This design was run with a modified .lib file in place of the original IHP SG13G2 PDK's. Gate delays, capacitances and power were changed (see the excerpt below), so these are not the results of the original IHP SG13G2. The PDK's .lef, .gds and wire RC files are unchanged.

`config.mk`:
```
export PLATFORM = ihp-sg13g2
export DESIGN_NAME = flash_audio_sequencer
export DESIGN_NICKNAME = d
export VERILOG_FILES = /design/src/rtl/flash_audio_sequencer_pkg.sv /design/src/rtl/flash_addr_counter.sv /design/src/rtl/flash_audio_sequencer.sv
export SDC_FILE = /design/constraint.sdc
export NUM_CORES = 1
export LEC_CHECK = 0
export ABC_CLOCK_PERIOD_IN_PS = 2100
export BUFFER_PORTS_ARGS = -buffer_cell sg13g2_buf_2
export CORE_MARGIN = 35
export CORE_UTILIZATION = 51
export DETAILED_ROUTE_END_ITERATION = 8
export LIB_FILES = /design/modified/sg13g2_stdcell_typ_1p20V_25C.lib
export PLACE_DENSITY_LB_ADDON = 0.1
export SYNTH_ARGS = -nofsm -noshare
export SYNTH_HDL_FRONTEND = slang
export SYNTH_HIERARCHICAL = 1
export SYNTH_SLANG_ARGS = --single-unit
```
`constraint.sdc`:
```
create_clock -name inclk -period 2.1 [get_ports inclk]
set_input_delay 0.315 -clock inclk [delete_from_list [all_inputs] [get_ports inclk]]
set_output_delay 0.315 -clock inclk [all_outputs]
set_load 0.05 [all_outputs]
```
`src/rtl/flash_audio_sequencer_pkg.sv`:
```
// rtl/flash_audio_sequencer_pkg.sv - shared states, constants and keyboard codes for the flash audio sequencer
package flash_audio_sequencer_pkg;

  typedef enum logic [1:0] {
    ST_IDLE,
    ST_WAIT_TICK,
    ST_REQ,
    ST_WAIT_DATA
  } seq_state_e;

  localparam logic [3:0] BYTEEN_ALL = 4'hF;

  // ASCII codes keyboard_control decodes into play/pause/direction/restart
  localparam logic [7:0] KEY_E = 8'h45;
  localparam logic [7:0] KEY_D = 8'h44;
  localparam logic [7:0] KEY_B = 8'h42;
  localparam logic [7:0] KEY_F = 8'h46;
  localparam logic [7:0] KEY_R = 8'h52;

endpackage

```
`src/rtl/flash_addr_counter.sv`:
```
// rtl/flash_addr_counter.sv - up/down word-address counter wrapping inside [START_ADDR, END_ADDR]
module flash_addr_counter #(
  parameter int                ADDR_W     = 23,
  parameter logic [ADDR_W-1:0] START_ADDR = '0,
  parameter logic [ADDR_W-1:0] END_ADDR   = 23'h07FFFF
) (
  input  logic              clk_i,
  input  logic              rst_ni,
  input  logic              load_i,
  input  logic              step_i,
  input  logic              dir_i,
  output logic [ADDR_W-1:0] addr_o
);

  localparam logic [ADDR_W-1:0] ADDR_ONE = 1;

  logic [ADDR_W-1:0] addr_q, addr_d;

  // load jumps to the clip start as seen from the current direction
  always_comb begin
    addr_d = addr_q;
    if (load_i) begin
      addr_d = dir_i ? START_ADDR : END_ADDR;
    end else if (step_i) begin
      if (dir_i) addr_d = (addr_q == END_ADDR) ? START_ADDR : addr_q + ADDR_ONE;
      else       addr_d = (addr_q == START_ADDR) ? END_ADDR : addr_q - ADDR_ONE;
    end
  end

  always_ff @(posedge clk_i or negedge rst_ni) begin
    if (!rst_ni) addr_q <= START_ADDR;
    else         addr_q <= addr_d;
  end

  assign addr_o = addr_q;

endmodule

```
`src/rtl/flash_audio_sequencer.sv`:
```
// rtl/flash_audio_sequencer.sv - flash read sequencer emitting two 16-bit audio samples per 32-bit word
module flash_audio_sequencer
  import flash_audio_sequencer_pkg::*;
#(
  parameter int                ADDR_W     = 23,
  parameter logic [ADDR_W-1:0] START_ADDR = 23'h000000,
  parameter logic [ADDR_W-1:0] END_ADDR   = 23'h07FFFF
) (
  input  logic              inclk,
  input  logic              reset_n,
  input  logic              sample_tick,
  input  logic              start_read_flash,
  input  logic              direction,
  input  logic              restart,
  output logic              flash_mem_read,
  output logic [ADDR_W-1:0] flash_mem_address,
  output logic [3:0]        flash_mem_byteenable,
  input  logic              flash_mem_waitrequest,
  input  logic [31:0]       flash_mem_readdata,
  input  logic              flash_mem_readdatavalid,
  output logic [15:0]       audio_sample,
  output logic              sample_valid,
  output logic              flash_read_finished
);

  seq_state_e        state_q, state_d;
  logic              half_q, half_d;
  logic              pend_q, pend_d;
  logic [15:0]       hold_q, hold_d;
  logic [15:0]       sample_q, sample_d;
  logic              valid_q, valid_d;
  logic              fin_q, fin_d;
  logic              apply_restart;
  logic              addr_load, addr_step;
  logic [ADDR_W-1:0] addr;

  // a pending restart waits for any in-flight read to return, then drops its data
  assign apply_restart = pend_q && ((state_q == ST_IDLE) || (state_q == ST_WAIT_TICK) ||
                                    ((state_q == ST_WAIT_DATA) && flash_mem_readdatavalid));

  always_comb begin
    state_d   = state_q;
    half_d    = half_q;
    pend_d    = pend_q | restart;
    hold_d    = hold_q;
    sample_d  = sample_q;
    valid_d   = 1'b0;
    fin_d     = 1'b0;
    addr_load = 1'b0;
    addr_step = 1'b0;
    if (apply_restart) begin
      addr_load = 1'b1;
      half_d    = 1'b0;
      pend_d    = restart;
      state_d   = start_read_flash ? ST_WAIT_TICK : ST_IDLE;
    end else begin
      case (state_q)
        ST_IDLE: begin
          if (start_read_flash) state_d = ST_WAIT_TICK;
        end
        ST_WAIT_TICK: begin
          if (!start_read_flash) begin
            state_d = ST_IDLE;
          end else if (sample_tick) begin
            if (!half_q) begin
              state_d = ST_REQ;
            end else begin
              sample_d  = hold_q;
              valid_d   = 1'b1;
              fin_d     = 1'b1;
              addr_step = 1'b1;
              half_d    = 1'b0;
            end
          end
        end
        ST_REQ: begin
          if (!flash_mem_waitrequest) state_d = ST_WAIT_DATA;
        end
        ST_WAIT_DATA: begin
          // the second half is captured now so a later direction change cannot reorder it
          if (flash_mem_readdatavalid) begin
            sample_d = direction ? flash_mem_readdata[15:0]  : flash_mem_readdata[31:16];
            hold_d   = direction ? flash_mem_readdata[31:16] : flash_mem_readdata[15:0];
            valid_d  = 1'b1;
            half_d   = 1'b1;
            state_d  = start_read_flash ? ST_WAIT_TICK : ST_IDLE;
          end
        end
        default: state_d = ST_IDLE;
      endcase
    end
  end

  always_ff @(posedge inclk or negedge reset_n) begin
    if (!reset_n) begin
      state_q  <= ST_IDLE;
      half_q   <= 1'b0;
      pend_q   <= 1'b0;
      hold_q   <= '0;
      sample_q <= '0;
      valid_q  <= 1'b0;
      fin_q    <= 1'b0;
    end else begin
      state_q  <= state_d;
      half_q   <= half_d;
      pend_q   <= pend_d;
      hold_q   <= hold_d;
      sample_q <= sample_d;
      valid_q  <= valid_d;
      fin_q    <= fin_d;
    end
  end

  flash_addr_counter #(
    .ADDR_W     (ADDR_W),
    .START_ADDR (START_ADDR),
    .END_ADDR   (END_ADDR)
  ) u_addr (
    .clk_i  (inclk),
    .rst_ni (reset_n),
    .load_i (addr_load),
    .step_i (addr_step),
    .dir_i  (direction),
    .addr_o (addr)
  );

  assign flash_mem_read       = (state_q == ST_REQ);
  assign flash_mem_address    = addr;
  assign flash_mem_byteenable = BYTEEN_ALL;
  assign audio_sample         = sample_q;
  assign sample_valid         = valid_q;
  assign flash_read_finished  = fin_q;

endmodule
```
`ihp-sg13g2_excerpts/config.mk`:
```
# Excerpt of ihp-sg13g2/config.mk
# The design's config.mk overrides what is set with ?=.
export DONT_USE_CELLS += \
sg13g2_lgcp_1 \
sg13g2_sighold \
sg13g2_slgcp_1 \
sg13g2_dfrbp_2
export MIN_ROUTING_LAYER    ?= Metal2
export MAX_ROUTING_LAYER    ?= Metal5
```
`ihp-sg13g2_excerpts/tech.lef`:
```
# Excerpt of ihp-sg13g2/lef/sg13g2_tech.lef
LAYER Metal1
  TYPE ROUTING ;
  DIRECTION HORIZONTAL ;
  PITCH 0.42 ;
  WIDTH 0.16 ;
END Metal1
LAYER Metal2
  TYPE ROUTING ;
  DIRECTION VERTICAL ;
  PITCH 0.48 ;
  WIDTH 0.20 ;
END Metal2
LAYER Metal3
  TYPE ROUTING ;
  DIRECTION HORIZONTAL ;
  PITCH 0.42 ;
  WIDTH 0.20 ;
END Metal3
LAYER Metal4
  TYPE ROUTING ;
  DIRECTION VERTICAL ;
  PITCH 0.48 ;
  WIDTH 0.20 ;
END Metal4
LAYER Metal5
  TYPE ROUTING ;
  DIRECTION HORIZONTAL ;
  PITCH 0.42 ;
  WIDTH 0.20 ;
END Metal5
# Excerpt of ihp-sg13g2/lef/sg13g2_stdcell.lef
SITE CoreSite
  CLASS CORE ;
  SIZE 0.48 BY 3.78 ;
END CoreSite
```
`ihp-sg13g2_excerpts/setRC.tcl`:
```
# Excerpt of ihp-sg13g2/setRC.tcl
# kohm/um and pF/um, for estimates until the routed wires are extracted.
set_layer_rc -layer Metal2 -resistance 2.53519E-03 -capacitance 1.69121E-04
set_layer_rc -layer Metal3 -resistance 1.54329E-03 -capacitance 1.82832E-04
set_layer_rc -layer Metal4 -resistance 6.31424E-04 -capacitance 1.66454E-04
set_layer_rc -layer Metal5 -resistance 6.84051E-04 -capacitance 8.57431E-05
set_wire_rc -signal -resistance 2.07259E-03 -capacitance 1.73072E-04
set_wire_rc -clock -resistance 2.48603E-03 -capacitance 1.44812E-04
```
`ihp-sg13g2_excerpts/modified/cells.lib`:
```
/* modified .lib: these are not the original PDK's values */
/* Excerpt of the modified library that the flow read. Cells: for some kinds of gate, the type with
   the most total area after synthesis of the first run. It also covers part of the worst setup path
   after synthesis of the first run. Some of that path's arcs have their delay table, with only the
   index points near the path's slews and loads. Of an arc's conditions, only those that set its
   delay on the path are kept. Further tables are examples, with their first few index points only.
   Other cells, attributes and tables are omitted. */
/* /design/modified/sg13g2_stdcell_typ_1p20V_25C.lib (modified) */
library (sg13g2_stdcell_typ_1p20V_25C) {
  delay_model : table_lookup;
  capacitive_load_unit (1,pf);
  leakage_power_unit : "1pW";
  time_unit : "1ns";
  voltage_unit : "1V";
  nom_voltage : 1.2;
  power_lut_template (POWER_7x7ds1) {
    variable_1 : input_transition_time;
    variable_2 : total_output_net_capacitance;
  }
  lu_table_template (TIMING_DELAY_7x7ds1) {
    variable_1 : input_net_transition;
    variable_2 : total_output_net_capacitance;
  }
  power_lut_template (passive_POWER_7x1ds1) {
    variable_1 : input_transition_time;
  }
  cell (sg13g2_a21oi_1) {
    area : 9.072;
    cell_leakage_power : 125.925;
    pin (Y) {
      direction : "output";
      function : "!((A1*A2)+B1)";
      max_capacitance : 0.3;
      timing () {
        related_pin : "A1";
        timing_sense : negative_unate;
        timing_type : combinational;
        cell_rise (TIMING_DELAY_7x7ds1) {
          index_1 ("0.0186, 0.0966");
          index_2 ("0.001, 0.0234, 0.039");
          values ( \
            "0.0703653, 0.268054, 0.403104", \
            "0.108972, 0.316743, 0.452429" \
          );
        }
      }
      internal_power () {
        related_pin : "B1";
        rise_power (POWER_7x7ds1) {
          index_1 ("0.0186, 0.0966");
          index_2 ("0.001, 0.0234, 0.039");
          values ( \
            "0.00171973, 0.00206285, 0.0020312", \
            "0.00167415, 0.00187201, 0.00190884" \
          );
        }
      }
    }
    pin (A1) {
      direction : "input";
      capacitance : 0.00220016;
    }
    pin (A2) {
      direction : "input";
      capacitance : 0.00222613;
    }
    pin (B1) {
      direction : "input";
      capacitance : 0.00210115;
    }
  }
  cell (sg13g2_and4_1) {
    area : 14.5152;
    cell_leakage_power : 162.543;
    pin (X) {
      direction : "output";
      function : "(A*B*C*D)";
      max_capacitance : 0.3;
      timing () {
        related_pin : "A";
        timing_sense : positive_unate;
        timing_type : combinational;
        cell_rise (TIMING_DELAY_7x7ds1) {
          index_1 ("0.0186, 0.0966");
          index_2 ("0.001, 0.0234");
          values ( \
            "0.135402, 0.234013", \
            "0.171193, 0.270621" \
          );
        }
      }
    }
    pin (A) {
      direction : "input";
      capacitance : 0.00253565;
    }
    pin (B) {
      direction : "input";
      capacitance : 0.0026705;
    }
    pin (C) {
      direction : "input";
      capacitance : 0.00266557;
    }
    pin (D) {
      direction : "input";
      capacitance : 0.00267409;
    }
  }
  cell (sg13g2_buf_1) {
    area : 7.2576;
    cell_leakage_power : 122.452;
    pin (X) {
      direction : "output";
      function : "A";
      max_capacitance : 0.3;
      timing () {
        related_pin : "A";
        timing_sense : positive_unate;
        timing_type : combinational;
        cell_rise (TIMING_DELAY_7x7ds1) {
          index_1 ("0.0186, 0.0966, 0.174");
          index_2 ("0.001, 0.0234");
          values ( \
            "0.0641142, 0.148756", \
            "0.107037, 0.192504", \
            "0.133887, 0.220305" \
          );
        }
      }
    }
    pin (A) {
      direction : "input";
      capacitance : 0.00251236;
    }
  }
  cell (sg13g2_dfrbpq_1) {
    area : 48.9888;
    cell_leakage_power : 551.357;
    pin (Q) {
      direction : "output";
      function : "IQ";
      max_capacitance : 0.3;
      timing () {
        related_pin : "CLK";
        timing_sense : non_unate;
        timing_type : rising_edge;
        cell_rise (TIMING_DELAY_7x7ds1) {
          index_1 ("0.0186, 0.0966, 0.174");
          index_2 ("0.039, 0.0648, 0.108");
          values ( \
            "0.3099, 0.393988, 0.533852", \
            "0.354667, 0.438336, 0.578292", \
            "0.384545, 0.468201, 0.608115" \
          );
        }
      }
    }
    pin (CLK) {
      direction : "input";
      capacitance : 0.00301895;
      internal_power () {
        rise_power (passive_POWER_7x1ds1) {
          index_1 ("0.0186, 0.0966");
          values ( \
            "0.00651761, 0.00628969" \
          );
        }
      }
    }
    pin (D) {
      direction : "input";
      capacitance : 0.00154739;
    }
    pin (RESET_B) {
      direction : "input";
      capacitance : 0.00554446;
    }
    ff (IQ,IQN) {
      clear : "RESET_B'";
      clocked_on : "CLK";
      next_state : "D";
    }
  }
  cell (sg13g2_inv_1) {
    area : 5.4432;
    cell_leakage_power : 102.065;
    pin (Y) {
      direction : "output";
      function : "!(A)";
      max_capacitance : 0.3;
      timing () {
        related_pin : "A";
        timing_sense : negative_unate;
        timing_type : combinational;
        cell_rise (TIMING_DELAY_7x7ds1) {
          index_1 ("0.0186, 0.0966, 0.174");
          index_2 ("0.001, 0.0234, 0.039");
          values ( \
            "0.0222099, 0.0916887, 0.138388", \
            "0.0430201, 0.137569, 0.186129", \
            "0.053416, 0.173912, 0.228136" \
          );
        }
      }
    }
    pin (A) {
      direction : "input";
      capacitance : 0.00312552;
    }
  }
  cell (sg13g2_mux2_1) {
    area : 18.144;
    cell_leakage_power : 428.63;
    pin (X) {
      direction : "output";
      function : "(!S*A0)+(S*A1)";
      max_capacitance : 0.3;
      timing () {
        related_pin : "S";
        timing_sense : negative_unate;
        timing_type : combinational;
        when : "(A0 * !A1)";
        cell_rise (TIMING_DELAY_7x7ds1) {
          index_1 ("0.174, 0.3294, 0.6408");
          index_2 ("0.001, 0.0234");
          values ( \
            "0.293361, 0.413285", \
            "0.344215, 0.464249", \
            "0.414536, 0.534982" \
          );
        }
      }
    }
    pin (A0) {
      direction : "input";
      capacitance : 0.00228005;
    }
    pin (A1) {
      direction : "input";
      capacitance : 0.00236538;
    }
    pin (S) {
      direction : "input";
      capacitance : 0.00414125;
    }
  }
  cell (sg13g2_nand2_1) {
    area : 7.2576;
    cell_leakage_power : 100.745;
    pin (Y) {
      direction : "output";
      function : "!(A*B)";
      max_capacitance : 0.3;
    }
    pin (A) {
      direction : "input";
      capacitance : 0.0026262;
    }
    pin (B) {
      direction : "input";
      capacitance : 0.00271009;
    }
  }
  cell (sg13g2_nand4_1) {
    area : 10.8864;
    pin (Y) {
      direction : "output";
      function : "!(A*B*C*D)";
      max_capacitance : 0.3;
      timing () {
        related_pin : "D";
        timing_sense : negative_unate;
        timing_type : combinational;
        cell_fall (TIMING_DELAY_7x7ds1) {
          index_1 ("0.0186, 0.0966");
          index_2 ("0.001, 0.0234");
          values ( \
            "0.127753, 0.401771", \
            "0.167543, 0.446577" \
          );
        }
      }
    }
    pin (A) {
      direction : "input";
      capacitance : 0.00261264;
    }
    pin (B) {
      direction : "input";
      capacitance : 0.00273941;
    }
    pin (C) {
      direction : "input";
      capacitance : 0.00275645;
    }
    pin (D) {
      direction : "input";
      capacitance : 0.0027294;
    }
  }
  cell (sg13g2_nor2b_1) {
    area : 9.072;
    cell_leakage_power : 256.608;
    pin (Y) {
      direction : "output";
      function : "!(A+!B_N)";
      max_capacitance : 0.3;
    }
    pin (A) {
      direction : "input";
      capacitance : 0.00219261;
    }
    pin (B_N) {
      direction : "input";
      capacitance : 0.00169945;
    }
  }
  cell (sg13g2_nor4_2) {
    area : 21.7728;
    pin (Y) {
      direction : "output";
      function : "!(A+B+C+D)";
      max_capacitance : 0.6;
      timing () {
        related_pin : "A";
        timing_sense : negative_unate;
        timing_type : combinational;
        cell_rise (TIMING_DELAY_7x7ds1) {
          index_1 ("0.174, 0.3294");
          index_2 ("0.001, 0.0468, 0.078");
          values ( \
            "0.275965, 0.776977, 1.11043", \
            "0.316687, 0.838753, 1.1733" \
          );
        }
      }
    }
    pin (A) {
      direction : "input";
      capacitance : 0.00431916;
    }
    pin (B) {
      direction : "input";
      capacitance : 0.00428787;
    }
    pin (C) {
      direction : "input";
      capacitance : 0.00425404;
    }
    pin (D) {
      direction : "input";
      capacitance : 0.00415048;
    }
  }
  cell (sg13g2_o21ai_1) {
    area : 9.072;
    cell_leakage_power : 143.103;
    pin (Y) {
      direction : "output";
      function : "!((A1+A2)*B1)";
      max_capacitance : 0.3;
      timing () {
        related_pin : "A1";
        timing_sense : negative_unate;
        timing_type : combinational;
        cell_rise (TIMING_DELAY_7x7ds1) {
          index_1 ("0.0186, 0.0966");
          index_2 ("0.001, 0.0234");
          values ( \
            "0.108283, 0.362276", \
            "0.154464, 0.414772" \
          );
        }
      }
      internal_power () {
        related_pin : "B1";
        rise_power (POWER_7x7ds1) {
          index_1 ("0.0186, 0.0966");
          index_2 ("0.001, 0.0234, 0.039");
          values ( \
            "0.0012083, 0.00157471, 0.00156927", \
            "0.00109887, 0.00140631, 0.00143412" \
          );
        }
      }
    }
    pin (A1) {
      direction : "input";
      capacitance : 0.00286582;
    }
    pin (A2) {
      direction : "input";
      capacitance : 0.00283951;
    }
    pin (B1) {
      direction : "input";
      capacitance : 0.00272819;
    }
  }
  cell (sg13g2_or3_1) {
    area : 12.7008;
    cell_leakage_power : 209.708;
    pin (X) {
      direction : "output";
      function : "(A+B+C)";
      max_capacitance : 0.3;
      timing () {
        related_pin : "A";
        timing_sense : positive_unate;
        timing_type : combinational;
        cell_rise (TIMING_DELAY_7x7ds1) {
          index_1 ("0.0186, 0.0966");
          index_2 ("0.001, 0.0234, 0.039");
          values ( \
            "0.0690753, 0.141451, 0.18822", \
            "0.112823, 0.18562, 0.232347" \
          );
        }
      }
    }
    pin (A) {
      direction : "input";
      capacitance : 0.00282771;
    }
    pin (B) {
      direction : "input";
      capacitance : 0.00275512;
    }
    pin (C) {
      direction : "input";
      capacitance : 0.00261936;
    }
  }
  cell (sg13g2_tiehi) {
    area : 7.2576;
    cell_leakage_power : 70.8406;
    pin (L_HI) {
      direction : "output";
      function : "1";
    }
  }
  cell (sg13g2_xnor2_1) {
    area : 14.5152;
    cell_leakage_power : 385.639;
    pin (Y) {
      direction : "output";
      function : "!(A^B)";
      max_capacitance : 0.3;
      timing () {
        related_pin : "A";
        timing_sense : non_unate;
        timing_type : combinational;
        cell_rise (TIMING_DELAY_7x7ds1) {
          index_1 ("0.0186, 0.0966, 0.174");
          index_2 ("0.001, 0.0234");
          values ( \
            "0.0658193, 0.225562", \
            "0.0991447, 0.264485", \
            "0.119847, 0.298104" \
          );
        }
      }
    }
    pin (A) {
      direction : "input";
      capacitance : 0.00432878;
    }
    pin (B) {
      direction : "input";
      capacitance : 0.003918;
    }
  }
}
```
The following results are with the modified .lib, not the original.
# Word level (Yosys, flattened, before mapping)
# Index checks and enable logic that the tools add are counted.
[op_classes]
addsub = 2
n_eq_ne = 15
muxes = 37
bitwise = 2
reduce_logical = 13
[ops]
columns = ["cell", "n"]
rows = [
  ["two-way mux 23 bit", 5],
  ["two-way mux 16 bit", 6],
  ["one-hot mux 16 bit (2 select lines)", 1],
  ["adder 23 x 1 -> 23 bit (second input constant)", 1],
  ["== test 23 x 19 -> 1 bit (second input constant)", 1],
  ["logical NOT 23 bit", 1],
  ["subtractor 23 x 1 -> 23 bit (second input constant)", 1],
  ["two-way mux 19 bit", 1],
  ["two-way mux 1 bit", 14],
  ["two-way mux 2 bit", 7],
  ["!= test 3 bit (second input constant)", 4],
  ["!= test 2 bit (second input constant)", 4],
  ["!= test 4 bit (second input constant)", 2],
  ["one-hot mux 2 bit (4 select lines)", 1],
  ["AND reduction 6 bit", 1],
  ["AND reduction 5 bit", 1],
  ["== test 2 bit (second input constant)", 2],
  ["one-hot mux 1 bit (2 select lines)", 2],
  ["AND reduction 4 bit", 1],
  ["nonzero test 2 bit", 2],
  ["!= test 3 x 2 -> 1 bit (second input constant)", 1],
  ["AND reduction 3 bit", 1],
  ["nonzero test 3 bit", 1],
  ["== test 2 x 1 -> 1 bit (second input constant)", 1],
  ["5 further kinds", 7],
]
[word_totals]
register_bits = 61
in_bits = 40
output_inout_bits = 46
word_cells = 77

# Depth between registers and ports, before layout
# Gate-level depths: netlist of the first run.
[logic_depth]
ltp_word = 7
mapped_depth = 9
depth_no_buf = 8

# Modules after synthesis
# The synthesis of the first run kept the hierarchy.
[modules_own_cells]
columns = ["mod", "n_inst", "cells_each", "area_per_inst_um2", "seq_area_each_um2"]
rows = [
  ["flash_addr_counter", 1, 285, 3730.1, 1126.7],
  ["flash_audio_sequencer", 1, 227, 3639.7, 1861.6],
]

# Worst setup path before layout of the first run
# Ideal clock, no wire load.
[synth_timing]
path_kind = "reg2reg"
startpoint = "register u_addr.addr_q[2], in the netlist u_addr/addr_o[2]"
endpoint = "register u_addr.addr_q[21], in the netlist u_addr/addr_o[21]"
setup_ps = 173
arrival_time_ps = 2069
t_required_ps = 1927
setup_slack_ps = -143
stages_incl_launch_ff = 6
n_path_buf = 0
synth_period_minus_slack_ps = 2243
cell_sequence = "dfrbpq_1 -> nand4_1 -> nor4_2 -> nand4_1 -> mux2_1 -> nand4_1"
[synth_between]
elab_chain_cells = 5
elab_cells_between_ends = 9
cone_classes = "2 x add/sub; 1 x eq/ne; 5 x mux; 1 x reduce/logical"
[synth_lines]
columns = ["item", "line_no", "text"]
rows = [
  ["start: declaration", "flash_addr_counter.sv:17", "logic [ADDR_W-1:0] addr_q, addr_d;"],
  ["start signal: assignment", "flash_addr_counter.sv:32", "else addr_q <= addr_d;"],
  ["subtractor 23 x 1 -> 23 bit, or another cell as far along", "flash_addr_counter.sv:26", "else addr_d = (addr_q == START_ADDR) ? END_ADDR : addr_q - ADDR_ONE;"],
  ["two-way mux 23 bit, on equally long branches", "flash_addr_counter.sv:26, flash_addr_counter.sv:25", ""],
  ["two-way mux 23 bit *", "flash_addr_counter.sv:25", "if (dir_i) addr_d = (addr_q == END_ADDR) ? START_ADDR : addr_q + ADDR_ONE;"],
  ["two-way mux 23 bit *", "flash_addr_counter.sv:24", "end else if (step_i) begin"],
  ["two-way mux 23 bit *", "flash_addr_counter.sv:22", "if (load_i) begin"],
]
# Mark *: on every way between the ends. The rest lies on a longest branch, timed or not. The select of a mux whose other input is x is not followed.
# A chain may end at the register's enable or synchronous reset.

# Worst setup path in the final report of the first run
[layout_timing]
startpoint = "register pend_q"
endpoint = "register u_addr.addr_q[20], in the netlist u_addr/addr_o[20]"
[layout_between]
elab_chain_cells = 3
elab_cells_between_ends = 5
cone_classes = "3 x mux; 2 x reduce/logical"
[layout_lines]
columns = ["item", "line_no", "text"]
rows = [
  ["start: declaration", "flash_audio_sequencer.sv:28", "logic pend_q, pend_d;"],
  ["start signal: assignment", "flash_audio_sequencer.sv:106", "pend_q <= pend_d;"],
  ["logical AND 1 bit", "flash_audio_sequencer.sv:38", "assign apply_restart = pend_q && ((state_q == ST_IDLE) || (state_q == ST_WAIT_TICK) ||"],
  ["two-way mux 1 bit", "flash_audio_sequencer.sv:51", "if (apply_restart) begin"],
  ["via addr_step", "flash_audio_sequencer.sv:34", "logic addr_load, addr_step;"],
  ["nonzero test 2 bit (no source line)", "-", ""],
]
# The timed path passes the listed nets, and every way through them passes these cells.

# Use of the excerpt's cells after synthesis of the first run
[synth_cells_by_type]
columns = ["cell", "n", "total_area_um2"]
rows = [
  ["dfrbpq_1", 61, 2988.3],
  ["a21oi_1", 69, 626.0],
  ["o21ai_1", 49, 444.5],
  ["mux2_1", 24, 435.5],
  ["nand2_1", 46, 333.8],
  ["nor2b_1", 36, 326.6],
  ["buf_1", 33, 239.5],
  ["nand4_1", 16, 174.2],
  ["and4_1", 9, 130.6],
  ["or3_1", 6, 76.2],
  ["xnor2_1", 5, 72.6],
  ["inv_1", 12, 65.3],
  ["nor4_2", 1, 21.8],
  ["tiehi", 1, 7.3],
  ["other types (19)", 144, 1427.6],
  ["all cells", 512, 7369.8],
]

# Cell delays on the worst setup path before layout of the first run
# Ideal clock, no wire load.
[synth_launch]
path_kind = "reg2reg"
launch_clk_at_ns = 0.0000
[synth_arcs]
columns = ["cell", "arc", "edges", "in_slew_ns", "load_pF", "cell_delay_ns", "out_arrival_ns"]
rows = [
  ["dfrbpq_1", "CLK->Q", "rise->rise", 0.0000, 0.0727, 0.4089, 0.4089],
  ["nand4_1", "C->Y", "rise->fall", 0.3518, 0.0110, 0.3804, 0.7894],
  ["nor4_2", "A->Y", "fall->rise", 0.2932, 0.0198, 0.5190, 1.3083],
  ["nand4_1", "C->Y", "rise->fall", 0.4300, 0.0041, 0.2956, 1.6039],
  ["mux2_1", "S->X", "fall->rise", 0.1953, 0.0028, 0.3102, 1.9141],
  ["nand4_1", "D->Y", "rise->fall", 0.0593, 0.0016, 0.1554, 2.0695],
]
[synth_path_end]
arrival_time_ns = 2.0695
t_required_ns = 1.9265
setup_slack_ns = -0.1430

The following results are with the modified .lib, not the original.
==> Implementation_results.wiki, run 1 <==
{| class="wikitable"
! Metric !! Value
|-
| Initial DRC Count || 346
|-
| Synthesized-area fraction occupied by xor and xnor cells || 0.985%
|-
| Share of Yosys cell area claimed by the top area cell type || 40.5%
|-
| X dimension of the die || 190 µm
|-
| Number of warnings issued by yosys || 4
|-
| Weighted congestion reported at the end of routability-driven placement || 0.506
|-
| Largest net degree at the start of global routing || 17
|-
| Part of the Yosys area used for sequential elements || 40.5%
|-
| Area leader, netlist || sg13g2_dfrbpq_1
|-
| Largest family of logic cells by synthesized area || simple AND/OR/NAND/NOR gates
|-
| Count of distinct cell types in the synthesized netlist || 33
|-
| Fraction of final layout cells sized beyond drive strength 1 || 19.2%
|-
| Effective utilization at floorplan || 52.4%
|-
| Cell area after placement || 0.00865 mm²
|-
| TritonCTS buffer count || 17
|-
| Number of slew-limit violations in the final report || 0
|-
| Type of the worst setup path || register to register
|-
| DP Worst Slack || 10.0 ps
|-
| Setup total negative slack || 0 ps
|-
| Ports placed on the boundary || 86
|-
| Final Hold Violating Endpoints || 0
|-
| Clock-pin slew reported for the worst setup and hold paths after clock tree synthesis || 50 ps
|-
| Worst endpoint required time || 2390 ps
|-
| Clock root buffer master || sg13g2_buf_4
|-
| IR Drop Worst-Case VDD || 14.7 mV
|-
| Number of maximum-capacitance violations || 0
|-
| Worst clock skew || 5.22 ps
|-
| Tot GR Track Use || 6.90%
|-
| Remaining DRCs || 0
|-
| Wire length of the first global-routing pass || 29000 µm
|-
| Result of the run || finished, violations left
|-
| Number of well taps || 0
|-
| Total power density per cell area || 427 mW/mm²
|-
| Height of the die || 190 µm
|-
| Post-synthesis cell count || 512
|-
| Unrepaired setup endpoints after global routing || true
|-
| Post-synthesis sequential element count || 61
|-
| Maximum frequency from static timing analysis || 0.501 GHz
|-
| Total power || 3.97 mW
|-
| Final number of setup-violating endpoints || 0
|-
| Worst-skew pair later-pin latency || 460 ps
|-
| Synthesized-area fraction occupied by and/or/nand/nor cells || 30.3%
|-
| Slew at the pin with the worst max-slew slack || 399 ps
|-
| Number of max-fanout violations in the final report || 1
|-
| Syn-to-layout area delta || 26.1%
|-
| Per-instance average area after synthesis || 14.4 µm²
|-
| Core footprint || 0.0141 mm²
|-
| Count of buffers inserted at the top-level ports || 81
|-
| Post-route cell area || 0.00930 mm²
|-
| Number of clock sinks || 61
|-
| Global-route congestion overflow total || 0
|-
| Final worst setup slack || 106 ps
|-
| Leakage || 420 nW
|-
| Mux cell area share after synthesis || 5.91%
|-
| Max clock buf depth || 2
|-
| Violated checks || fanout limit
|-
| CP Launch Type || register
|-
| Worst Hold Class || input port to register
|-
| Arrival @ worst endpoint || 2280 ps
|-
| Total Routed Length || 19200 µm
|-
| Die area || 0.0362 mm²
|-
| H-Tree Depth || 4
|-
| Site Rows || 31
|-
| Slack of the worst reg-to-reg path || 110 ps
|-
| Routed len/inst || 27.3 µm
|-
| Area fraction in compound gates after synthesis || 17.0%
|-
| TritonCTS clock tree || done
|-
| Post-route antenna net violation count || 0
|-
| Critical Path Fanout Max || 7
|-
| Relative slew slack || 84.1%
|-
| Number of optimization iterations in the first detailed-route pass || 4
|-
| Number of inserted diodes || 0
|-
| Cell types with the largest area share after synthesis || sg13g2_dfrbpq_1 41%, sg13g2_a21oi_1 8.5%, sg13g2_o21ai_1 6.0%
|-
| Crit. End Element || register
|-
| Antenna violations before repair || 0
|-
| Summed instance area of the synthesized netlist || 0.00737 mm²
|-
| Vias in the first global route || 4336
|-
| Via total after detailed routing || 4441
|-
| Most used flip-flop cell after synthesis || sg13g2_dfrbpq_1
|-
| Via density per instance || 6.32
|-
| HPWL after detailed placement || 15300 µm
|-
| Fin crit share || 95.0%
|-
| Net count, final || 730
|-
| Final critical delay including setup and external delays || 1990 ps
|}
[repair_timing]
item / CTS / global route
setup buffers: 0 / 8
endpoints found under the setup margin: 0 / 13
gates resized for setup: 0 / 19
hold buffers: 0 / 0
[per-stage QoR]
step           cells  hold WS [ps]  utilization, %
2_1_floorplan    515           381               -
3_3_place_gp     663           394            61.5
3_5_place_dp     663           405            61.5
4_1_cts          695          75.2            65.0
5_1_grt          703          70.4            66.1
6_report         703          93.5            66.1
[path summary, 6_finish.rpt]
| path | startpoint | end | depth (start not counted) |
|---|---|---|---|
| worst max-delay path | pend_q | u_addr/addr_o[20] | 8 |
| worst min-delay path | restart | pend_q | 2 |
| worst max register to register | pend_q | u_addr/addr_o[20] | 8 |
| worst min register to register | hold_q[9] | hold_q[9] | 2 |
| max in group asynchronous | reset_n | audio_sample[2] | 3 |
| min in group asynchronous | reset_n | u_addr/addr_o[18] | 1 |
[cell families after synthesis]
| kind of cell | Yosys count |
|---|---|
| simple gates | 238 |
| compound gates | 133 |
| flops | 61 |
| buf+inv | 50 |
| mux | 24 |
| xor+xnor | 5 |
| other cells | 1 |
[state kept, by name, summed over array words and instances, names as in the netlist]
name,cells
audio_sample,16
flash_read_finished,1
half_q,1
hold_q,16
pend_q,1
sample_valid,1
state_q,2
u_addr/addr_o,23
[synthesized netlist by cell type, drive strengths merged (7+ instances only)]
cell type / n
a21oi: 69
a22oi: 8
and3: 8
and4: 9
buf: 38
dfrbpq: 61
inv: 12
mux2: 24
nand2: 47
nand2b: 8
nand3: 18
nand4: 16
nor2: 35
nor2b: 36
nor3: 21
nor4: 16
o21ai: 49
or2: 7
[layout make-up]
type,instances,area (µm²)
inverters,12,67.1
clock buffers,29,479
tie cells,4,29.0
multi-input cells,400,4060
clock inverters,3,16.3
flip-flops and latches,61,3000
fillers,771,4760
repair buffers,194,1650
[cell usage in the layout (no fill, tap or decap), drive strengths merged]
cell type and n:
a21o 2, or4 6, dfrbpq 61, nand2b 8, nand3 18, nand3b 1, or3 6, and2 4
nand2 47, nor2 35, nor2b 36, tiehi 4, a221oi 5, buf 223, nand4 16, nor3 21
and3 8, o21ai 49, and4 9, a21oi 69, or2 7, a22oi 8, inv 15, nor4 16
mux2 24, xnor2 5
[metal layers]
layer | routed length [µm] | up-vias | GRT usage [%] | part of all wire, %
Metal3 | 8230 | 226 | 10.5 | 43
Metal4 | 1250 | 0 | 0.191 | 6.5
Metal5 | 0 | - | 0 | 0
Metal1 | - | 2246 | - | -
Metal2 | 9710 | 1969 | 17.6 | 51
[worst max-delay path: stages (launching register included)]
cell and delay, ps:
sg13g2_dfrbpq_1 260, sg13g2_nand2b_1 200, sg13g2_nor3_2 250, sg13g2_buf_8 180
sg13g2_buf_2 150, sg13g2_nand2_1 100, sg13g2_nor4_1 320, sg13g2_xnor2_1 200
sg13g2_a22oi_1 160
[power breakdown]
group          total [mW]  internal, mW  switching [mW]
logic                1.75         0.459            1.29
clock network       0.743         0.353           0.390
registers            1.48          1.30           0.180
total                3.97          2.11            1.86
No activity file was read; power rests on OpenSTA's default activity.
==> run 2: changes to the inputs <==
Settings changed: CTS_BUF_LIST from default to sg13g2_buf_4 sg13g2_buf_8 sg13g2_buf_16.
The following results are with the modified .lib, not the original.
==> run 2 against run 1 <==
  * Clock skew grew 0.54 ps
  * Cell area increased by 4.8%
  * Via count increased by 1.3%
  * Non-clock buffer count is 6 higher
  * Sequential share of layout area decreased by 1.5 points
  * Die area did not move
  * Flip-flop and latch count did not move
  * The run still ends with fanout limit unresolved
  * Sequential power is essentially flat
  * Combinational power about the same
  * Utilization increased by 3.2 points
  * Hold slack worse by 74 ps
  * Final cell count grew 0.85%
==> Implementation_results.wiki, run 2 (synthesis results as in run 1) <==
{| class="wikitable"
! Metric !! Value
|-
| TritonCTS clock tree || done
|-
| Result of the run || finished, violations left
|-
| HPWL after detailed placement || 15300 µm (unchanged)
|-
| Global-route congestion overflow total || 0 (unchanged)
|-
| Critical path, cell by cell || buf_1 -> or4_1 -> nor3_2 -> nand3_1 -> a221oi_1 -> nand3_1
|-
| Clock root buffer master || sg13g2_buf_4
|-
| Metal2 wire length || 9800 µm (+0.97%)
|-
| Tot GR Track Use || 7.01% (+0.11 points)
|-
| Site Rows || 31 (unchanged)
|-
| Slowest stage delay, CP || 370 ps (+50 ps)
|-
| Clock-pin slew reported for the worst setup and hold paths after clock tree synthesis || 50 ps (about the same)
|-
| Critical Path Fanout Max || 6 (-1)
|-
| Metal4 Routed Length || 1190 µm (-4.5%)
|-
| Slew at the pin with the worst max-slew slack || 459 ps (+59.8 ps)
|-
| Effective utilization at floorplan || 52.4% (unchanged)
|-
| Maximum frequency from static timing analysis || 0.502 GHz (+0.22%)
|-
| Wire length of the first global-routing pass || 29400 µm (+1.2%)
|-
| Worst Hold Class || input port to async pin
|-
| Worst endpoint required time || 2560 ps (+170 ps)
|-
| Initial DRC Count || 341 (-1.4%)
|-
| Count of buffers inserted at the top-level ports || 81 (unchanged)
|-
| Cell count of the worst reg-to-reg path || 6 (-2)
|-
| Vias in the first global route || 4366 (+0.69%)
|-
| Number of maximum-capacitance violations || 0 (unchanged)
|-
| Max clock buf depth || 2 (unchanged)
|-
| Unrepaired setup endpoints after global routing || true
|-
| Number of max-fanout violations in the final report || 1 (unchanged)
|-
| CP Launch Type || register
|-
| Cell area after placement || 0.00865 mm² (unchanged)
|-
| Top library cells by usage in the layout, fill and taps aside || 96 x sg13g2_buf_2, 91 x sg13g2_buf_1, 69 x sg13g2_a21oi_1, 56 x sg13g2_dfrbpq_1, 49 x sg13g2_o21ai_1
|-
| Routed len/inst || 27.2 µm (-0.20%)
|-
| Remaining DRCs || 0 (unchanged)
|-
| Final number of setup-violating endpoints || 0 (unchanged)
|-
| Total buffers and inverters traversed by the critical path || 1 (-1)
|-
| Violated checks || fanout limit
|-
| Logic depth of the worst path, buffers included || 6 (-2)
|-
| Crit. End Element || register
|-
| Worst clock skew || 5.77 ps (+0.544 ps)
|-
| IR Drop Worst-Case VDD || 6.40 mV (-56%)
|-
| Weighted congestion reported at the end of routability-driven placement || 0.506 (unchanged)
|-
| Standard cell with the maximum stage delay on the critical path || sg13g2_nor3_2
|-
| Largest net degree at the start of global routing || 17 (unchanged)
|-
| Core footprint || 0.0141 mm² (unchanged)
|-
| Type of the worst setup path || register to register
|-
| Via density per instance || 6.35 (+0.47%)
|-
| Post-route antenna net violation count || 0 (unchanged)
|-
| Number of slew-limit violations in the final report || 0 (unchanged)
|-
| Most numerous cell on the critical path || sg13g2_nand3_1
|-
| Worst-skew pair later-pin latency || 640 ps (+180 ps)
|-
| Relative slew slack || 81.7% (-2.4 points)
|-
| Number of inserted diodes || 0 (unchanged)
|-
| Leakage || 408 nW (-2.8%)
|-
| Total power density per cell area || 453 mW/mm² (+6.0%)
|-
| Final critical delay including setup and external delays || 1990 ps (-4.31 ps)
|-
| Fin crit share || 94.8% (-0.21 points)
|-
| Post-route cell area || 0.00975 mm² (+4.8%)
|-
| Number of optimization iterations in the first detailed-route pass || 5 (+1)
|-
| Die area || 0.0362 mm² (unchanged)
|-
| Max FFs per register || 23 (unchanged)
|-
| Ports placed on the boundary || 86 (unchanged)
|-
| TritonCTS buffer count || 17 (unchanged)
|-
| Number of clock sinks || 61 (unchanged)
|-
| Total Routed Length || 19300 µm (+0.65%)
|-
| Metal3 WL post-DR || 8280 µm (+0.61%)
|-
| Most common cell after layout, fill and taps aside || sg13g2_buf_2
|-
| Net count, final || 736 (+0.82%)
|-
| Hold_ws || 19.2 ps (-74.3 ps)
|-
| Final non-filler cell total || 709 (+0.85%)
|-
| Top delay family on crit path || simple AND/OR/NAND/NOR gates
|-
| X dimension of the die || 190 µm (unchanged)
|-
| Arrival @ worst endpoint || 2450 ps (+170 ps)
|-
| Antenna violations before repair || 0 (unchanged)
|-
| Final Hold Violating Endpoints || 0 (unchanged)
|-
| Syn-to-layout area delta || 32.2%
|-
| Number of well taps || 0 (unchanged)
|-
| H-Tree Depth || 4 (unchanged)
|-
| Height of the die || 190 µm (unchanged)
|-
| Fraction of final layout cells sized beyond drive strength 1 || 18.9% (-0.30 points)
|-
| Via total after detailed routing || 4500 (+1.3%)
|-
| Number of instances in the placed design || 663 (unchanged)
|}
-- run 2: cell types whose count changed in the layout (fill, tap and decap cells not counted), sizes merged --
cell,before,now
inv,15,27
dlygate4sd3,0,9
buf,223,208
-- run 2: worst paths after layout --
path,end,slack (ps),start
setup / recovery,u_addr/addr_o[18],110,u_addr/addr_o[8]
hold / removal,u_addr/addr_o[18],20,reset_n
setup reg to reg,u_addr/addr_o[18],110,u_addr/addr_o[8]
hold reg to reg,hold_q[9],420,hold_q[9]
max in group asynchronous,audio_sample[9],1540,reset_n
min in group inclk,hold_q[11],20,flash_mem_readdata[27]
-- run 2: what timing repair did --
action,CTS,global route
setup endpoints to repair,0,15
gates resized for setup,0,18
setup buffers,0,5
hold endpoints to repair,8,0
hold buffers,9,0
-- run 2: layer usage --
metal | share of wire, % | GRT usage, % | vias up
Metal5 | 0.20 | 0 | -
Metal4 | 6.2 | 0.179 | 5
Metal3 | 43 | 10.7 | 240
Metal2 | 51 | 17.9 | 1990
Metal1 | - | - | 2265
-- run 2: worst reg2reg max path, delay by kind of cell (launching register included) --
family | cells | stage delay [ps]
flip-flops | 1 | 230
AND/OR/NAND/NOR | 4 | 1120
AO/OA/AOI/OAI | 1 | 320
buffers and inverters | 1 | 150
-- run 2: final cells by class --
cell class / count / area [µm²]
Inverter: 12 / 67.1
Timing Repair Buffer: 200 / 1770
Sequential cell: 61 / 3000
Multi-Input combinational cell: 400 / 4060
Fill cell: 712 / 4320
Tie cell: 4 / 29.0
Clock buffer: 17 / 740
Clock inverter: 15 / 81.6
-- run 2: through the flow --
step / util, % / setup WS [ps] / total power [mW] / setup TNS [ps]
after floorplan: - / -65.9 / 2.61 / -65.9
after global placement: 61.5 / 94.0 / 3.16 / 0
after detailed placement: 61.5 / 10.0 / 3.21 / 0
after CTS: 68.4 / 32.0 / 4.42 / 0
after global routing: 69.3 / -82.2 / 4.70 / -82.2
final: 69.3 / 110 / 4.41 / 0
-- run 2: where the power goes --
| group | total [mW] | switching, mW | internal [mW] |
|---|---|---|---|
| clock | 1.17 | 0.494 | 0.676 |
| sequential | 1.48 | 0.182 | 1.30 |
| combinational | 1.76 | 1.30 | 0.467 |
| total | 4.41 | 1.97 | 2.44 |
==> run 3: changes to the inputs <==
Settings changed: CORE_UTILIZATION 51 to 25, PLACE_DENSITY from default to 0.5, PLACE_DENSITY_LB_ADDON 0.1 to default.
The following results are with the modified .lib, not the original.
==> run 3 against run 2 <==
  * The flow still finishes with violations (fanout limit)
  * Combinational power shrank 2%
  * Maximum frequency grew 0.90%
  * Utilization shrank 36 points
  * Clock-buffer cell count is the same
  * Critical path depth grew 3
  * Via count shrank 3.1%
  * Final cell count shrank 1.1%
  * Die area grew 61%
  * Routed wire length grew 8.9%
  * Critical path type unchanged
==> Implementation_results.wiki, run 3 (synthesis results as in run 1) <==
{| class="wikitable"
! Metric !! Value
|-
| Result of the run || finished, violations left
|-
| Violated checks || fanout limit
|-
| Worst clock skew || 15.2 ps (+9.46 ps)
|-
| TritonCTS clock tree || done
|-
| Ports placed on the boundary || 86 (unchanged)
|-
| X dimension of the die || 242 µm (+27%)
|-
| Internal power || 2.40 mW (-1.8%)
|-
| Final worst setup slack || 128 ps (+17.7 ps)
|-
| Effective utilization at floorplan || 25.9% (-27 points)
|-
| Standard cell with the maximum stage delay on the critical path || sg13g2_dfrbpq_1
|-
| Total power || 4.39 mW (-0.50%)
|-
| DP Worst Slack || -1.46 ps (-11.5 ps)
|-
| Largest net degree at the start of global routing || 17 (unchanged)
|-
| Final non-filler cell total || 701 (-1.1%)
|-
| Cell area after placement || 0.00867 mm² (+0.27%)
|-
| Number of inserted diodes || 0 (unchanged)
|-
| HPWL after detailed placement || 16800 µm (+10%)
|-
| Number of clock sinks || 61 (unchanged)
|-
| Number of hold-repair buffers added at the cts stage || 0 (-9)
|-
| Fraction of final layout cells sized beyond drive strength 1 || 18.7% (-0.21 points)
|-
| Terminus of the critical flop-to-flop path || u_addr/addr_o[1]
|-
| Final critical delay including setup and external delays || 1970 ps (-17.7 ps)
|-
| Routed len/inst || 30.0 µm (+10%)
|-
| Hold Path Sink || pend_q
|-
| Hold_ws || 140 ps (+121 ps)
|-
| Top library cells by usage in the layout, fill and taps aside || 97 x sg13g2_buf_2, 90 x sg13g2_buf_1, 68 x sg13g2_a21oi_1, 60 x sg13g2_dfrbpq_1, 49 x sg13g2_o21ai_1
|-
| Register share of total power || 34.2% (+0.7 points)
|-
| Number of maximum-capacitance violations || 0 (unchanged)
|-
| Slack of the worst reg-to-reg path || 130 ps (+20 ps)
|-
| Max clock buf depth || 2 (unchanged)
|-
| Setup total negative slack || 0 ps (unchanged)
|-
| Cell count of the worst reg-to-reg path || 9 (+3)
|-
| Unrepaired setup endpoints after global routing || true
|-
| Worst hold path startpoint || restart
|-
| Clock root buffer master || sg13g2_buf_8
|-
| Slew at the pin with the worst max-slew slack || 415 ps (-43.9 ps)
|-
| Worst-skew pair later-pin latency || 420 ps (-220 ps)
|-
| Initial DRC Count || 202 (-41%)
|-
| Max FFs per register || 23 (unchanged)
|-
| Source of the worst register-to-register timing path || pend_q
|-
| Maximum frequency from static timing analysis || 0.507 GHz (+0.90%)
|-
| Number of cells on the worst hold path || 2
|-
| Weighted congestion reported at the end of routability-driven placement || 0.533 (+5.2%)
|-
| Sw Pwr || 1.99 mW (+1.1%)
|-
| Final Hold Violating Endpoints || 0 (unchanged)
|-
| Via total after detailed routing || 4359 (-3.1%)
|-
| Fin crit share || 93.9% (-0.85 points)
|-
| Sw Share || 45.4% (+0.71 points)
|-
| TritonCTS buffer count || 17 (unchanged)
|-
| Number of optimization iterations in the first detailed-route pass || 4 (-1)
|-
| Number of well taps || 0 (unchanged)
|-
| Wire length of the first global-routing pass || 31400 µm (+7.0%)
|-
| Critical Path Fanout Max || 6 (unchanged)
|-
| Comb pwr share || 39.2% (-0.8 points)
|-
| Final number of setup-violating endpoints || 0 (unchanged)
|-
| Finished Core Util || 33.6% (-36 points)
|-
| Fillcell total || 1913 (+170%)
|-
| Relative slew slack || 83.4% (+1.8 points)
|-
| Total power density per cell area || 458 mW/mm² (+1.2%)
|-
| Antenna violations before repair || 0 (unchanged)
|-
| CP Launch Type || register
|-
| Post-route cell area || 0.00958 mm² (-1.7%)
|-
| Total Routed Length || 21000 µm (+8.9%)
|-
| Number of max-fanout violations in the final report || 1 (unchanged)
|-
| Die area || 0.0584 mm² (+61%)
|-
| Remaining DRCs || 0 (unchanged)
|-
| Vias in the first global route || 4441 (+1.7%)
|-
| Fraction of power consumed by the clock network || 26.6% (about the same)
|-
| Arrival @ worst endpoint || 2210 ps (-240 ps)
|-
| Slowest stage delay, CP || 260 ps (-110 ps)
|-
| Syn-to-layout area delta || 30.0%
|-
| Worst Hold Class || input port to register
|-
| Crit. End Element || register
|-
| Via density per instance || 6.22 (-2.0%)
|-
| Worst endpoint required time || 2330 ps (-230 ps)
|-
| Net count, final || 728 (-1.1%)
|-
| Clock-pin slew reported for the worst setup and hold paths after clock tree synthesis || 40 ps (about the same)
|-
| H-Tree Depth || 4 (unchanged)
|-
| Leakage || 1500 nW (+270%)
|-
| Critical path, cell by cell || nand2b_1 -> nor3_2 -> buf_8 -> buf_1 -> buf_1 -> nand2_1 -> o21ai_1 -> a22oi_1 -> o21ai_1
|-
| Post-route antenna net violation count || 0 (unchanged)
|-
| Most common cell after layout, fill and taps aside || sg13g2_buf_2
|-
| Count of buffers inserted at the top-level ports || 81 (unchanged)
|-
| Tot GR Track Use || 4.72% (-2.3 points)
|-
| Core footprint || 0.0285 mm² (+100%)
|-
| Crit path from || pend_q
|-
| Number of instances in the placed design || 665 (+0.30%)
|-
| Height of the die || 242 µm (+27%)
|-
| Site Rows || 44 (+42%)
|-
| Number of slew-limit violations in the final report || 0 (unchanged)
|-
| IR Drop Worst-Case VDD || 25.2 mV (+290%)
|-
| Global-route congestion overflow total || 0 (unchanged)
|-
| Type of the worst setup path || register to register
|}
-- run 3: critical path, delay by kind of cell, from the launching register on --
kind	cells	cell delay (ps)
buffers and inverters	3	430
flip-flops	1	260
AND/OR/NAND/NOR	3	610
AO/OA/AOI/OAI	3	490
-- run 3: power groups by stage --
| stage | clock network (mW) | registers, mW | logic (mW) |
|---|---|---|---|
| floorplan | 0 | 1.99 | 0.628 |
| global placement | 0 | 1.51 | 1.71 |
| detailed placement | 0 | 1.52 | 1.73 |
| CTS | 1.20 | 1.51 | 1.74 |
| global route | 1.26 | 1.55 | 1.91 |
| finish | 1.17 | 1.50 | 1.72 |
-- run 3: worst max path at each step --
stage | to | slack, ps | cells past startpoint
after floorplan | u_addr/addr_o[21] | -70 | 5
after global placement | u_addr/addr_o[17] | 50 | 9
after detailed placement | u_addr/addr_o[19] | -1 | 10
after CTS | u_addr/addr_o[12] | 60 | 9
after global routing | u_addr/addr_o[1] | -8 | 9
final | u_addr/addr_o[1] | 130 | 9
-- run 3: layer usage --
| layer | GRT usage [%] | wire length [µm] | vias up |
|---|---|---|---|
| Metal5 | 0 | 28 | - |
| Metal4 | 0.0441 | 347 | 2 |
| Metal3 | 7.82 | 9790 | 70 |
| Metal2 | 11.3 | 10900 | 2039 |
| Metal1 | - | - | 2248 |
-- run 3: timing repair --
item | 4_1_cts | 5_1_grt
resized for setup | 0 | 11
setup endpoints to repair | 0 | 11
setup buffers | 0 | 4
-- run 3: cell type report --
type                    instances  area [µm²]  area share [%]
repair buffers                192        1620            17.0
flip-flops and latches         61        2990            31.2
clock buffers                  17         749            7.82
multi-input cells             400        4040            42.2
tie cells                       4        29.0           0.303
clock inverters                15        81.6           0.852
inverters                      12        65.3           0.682
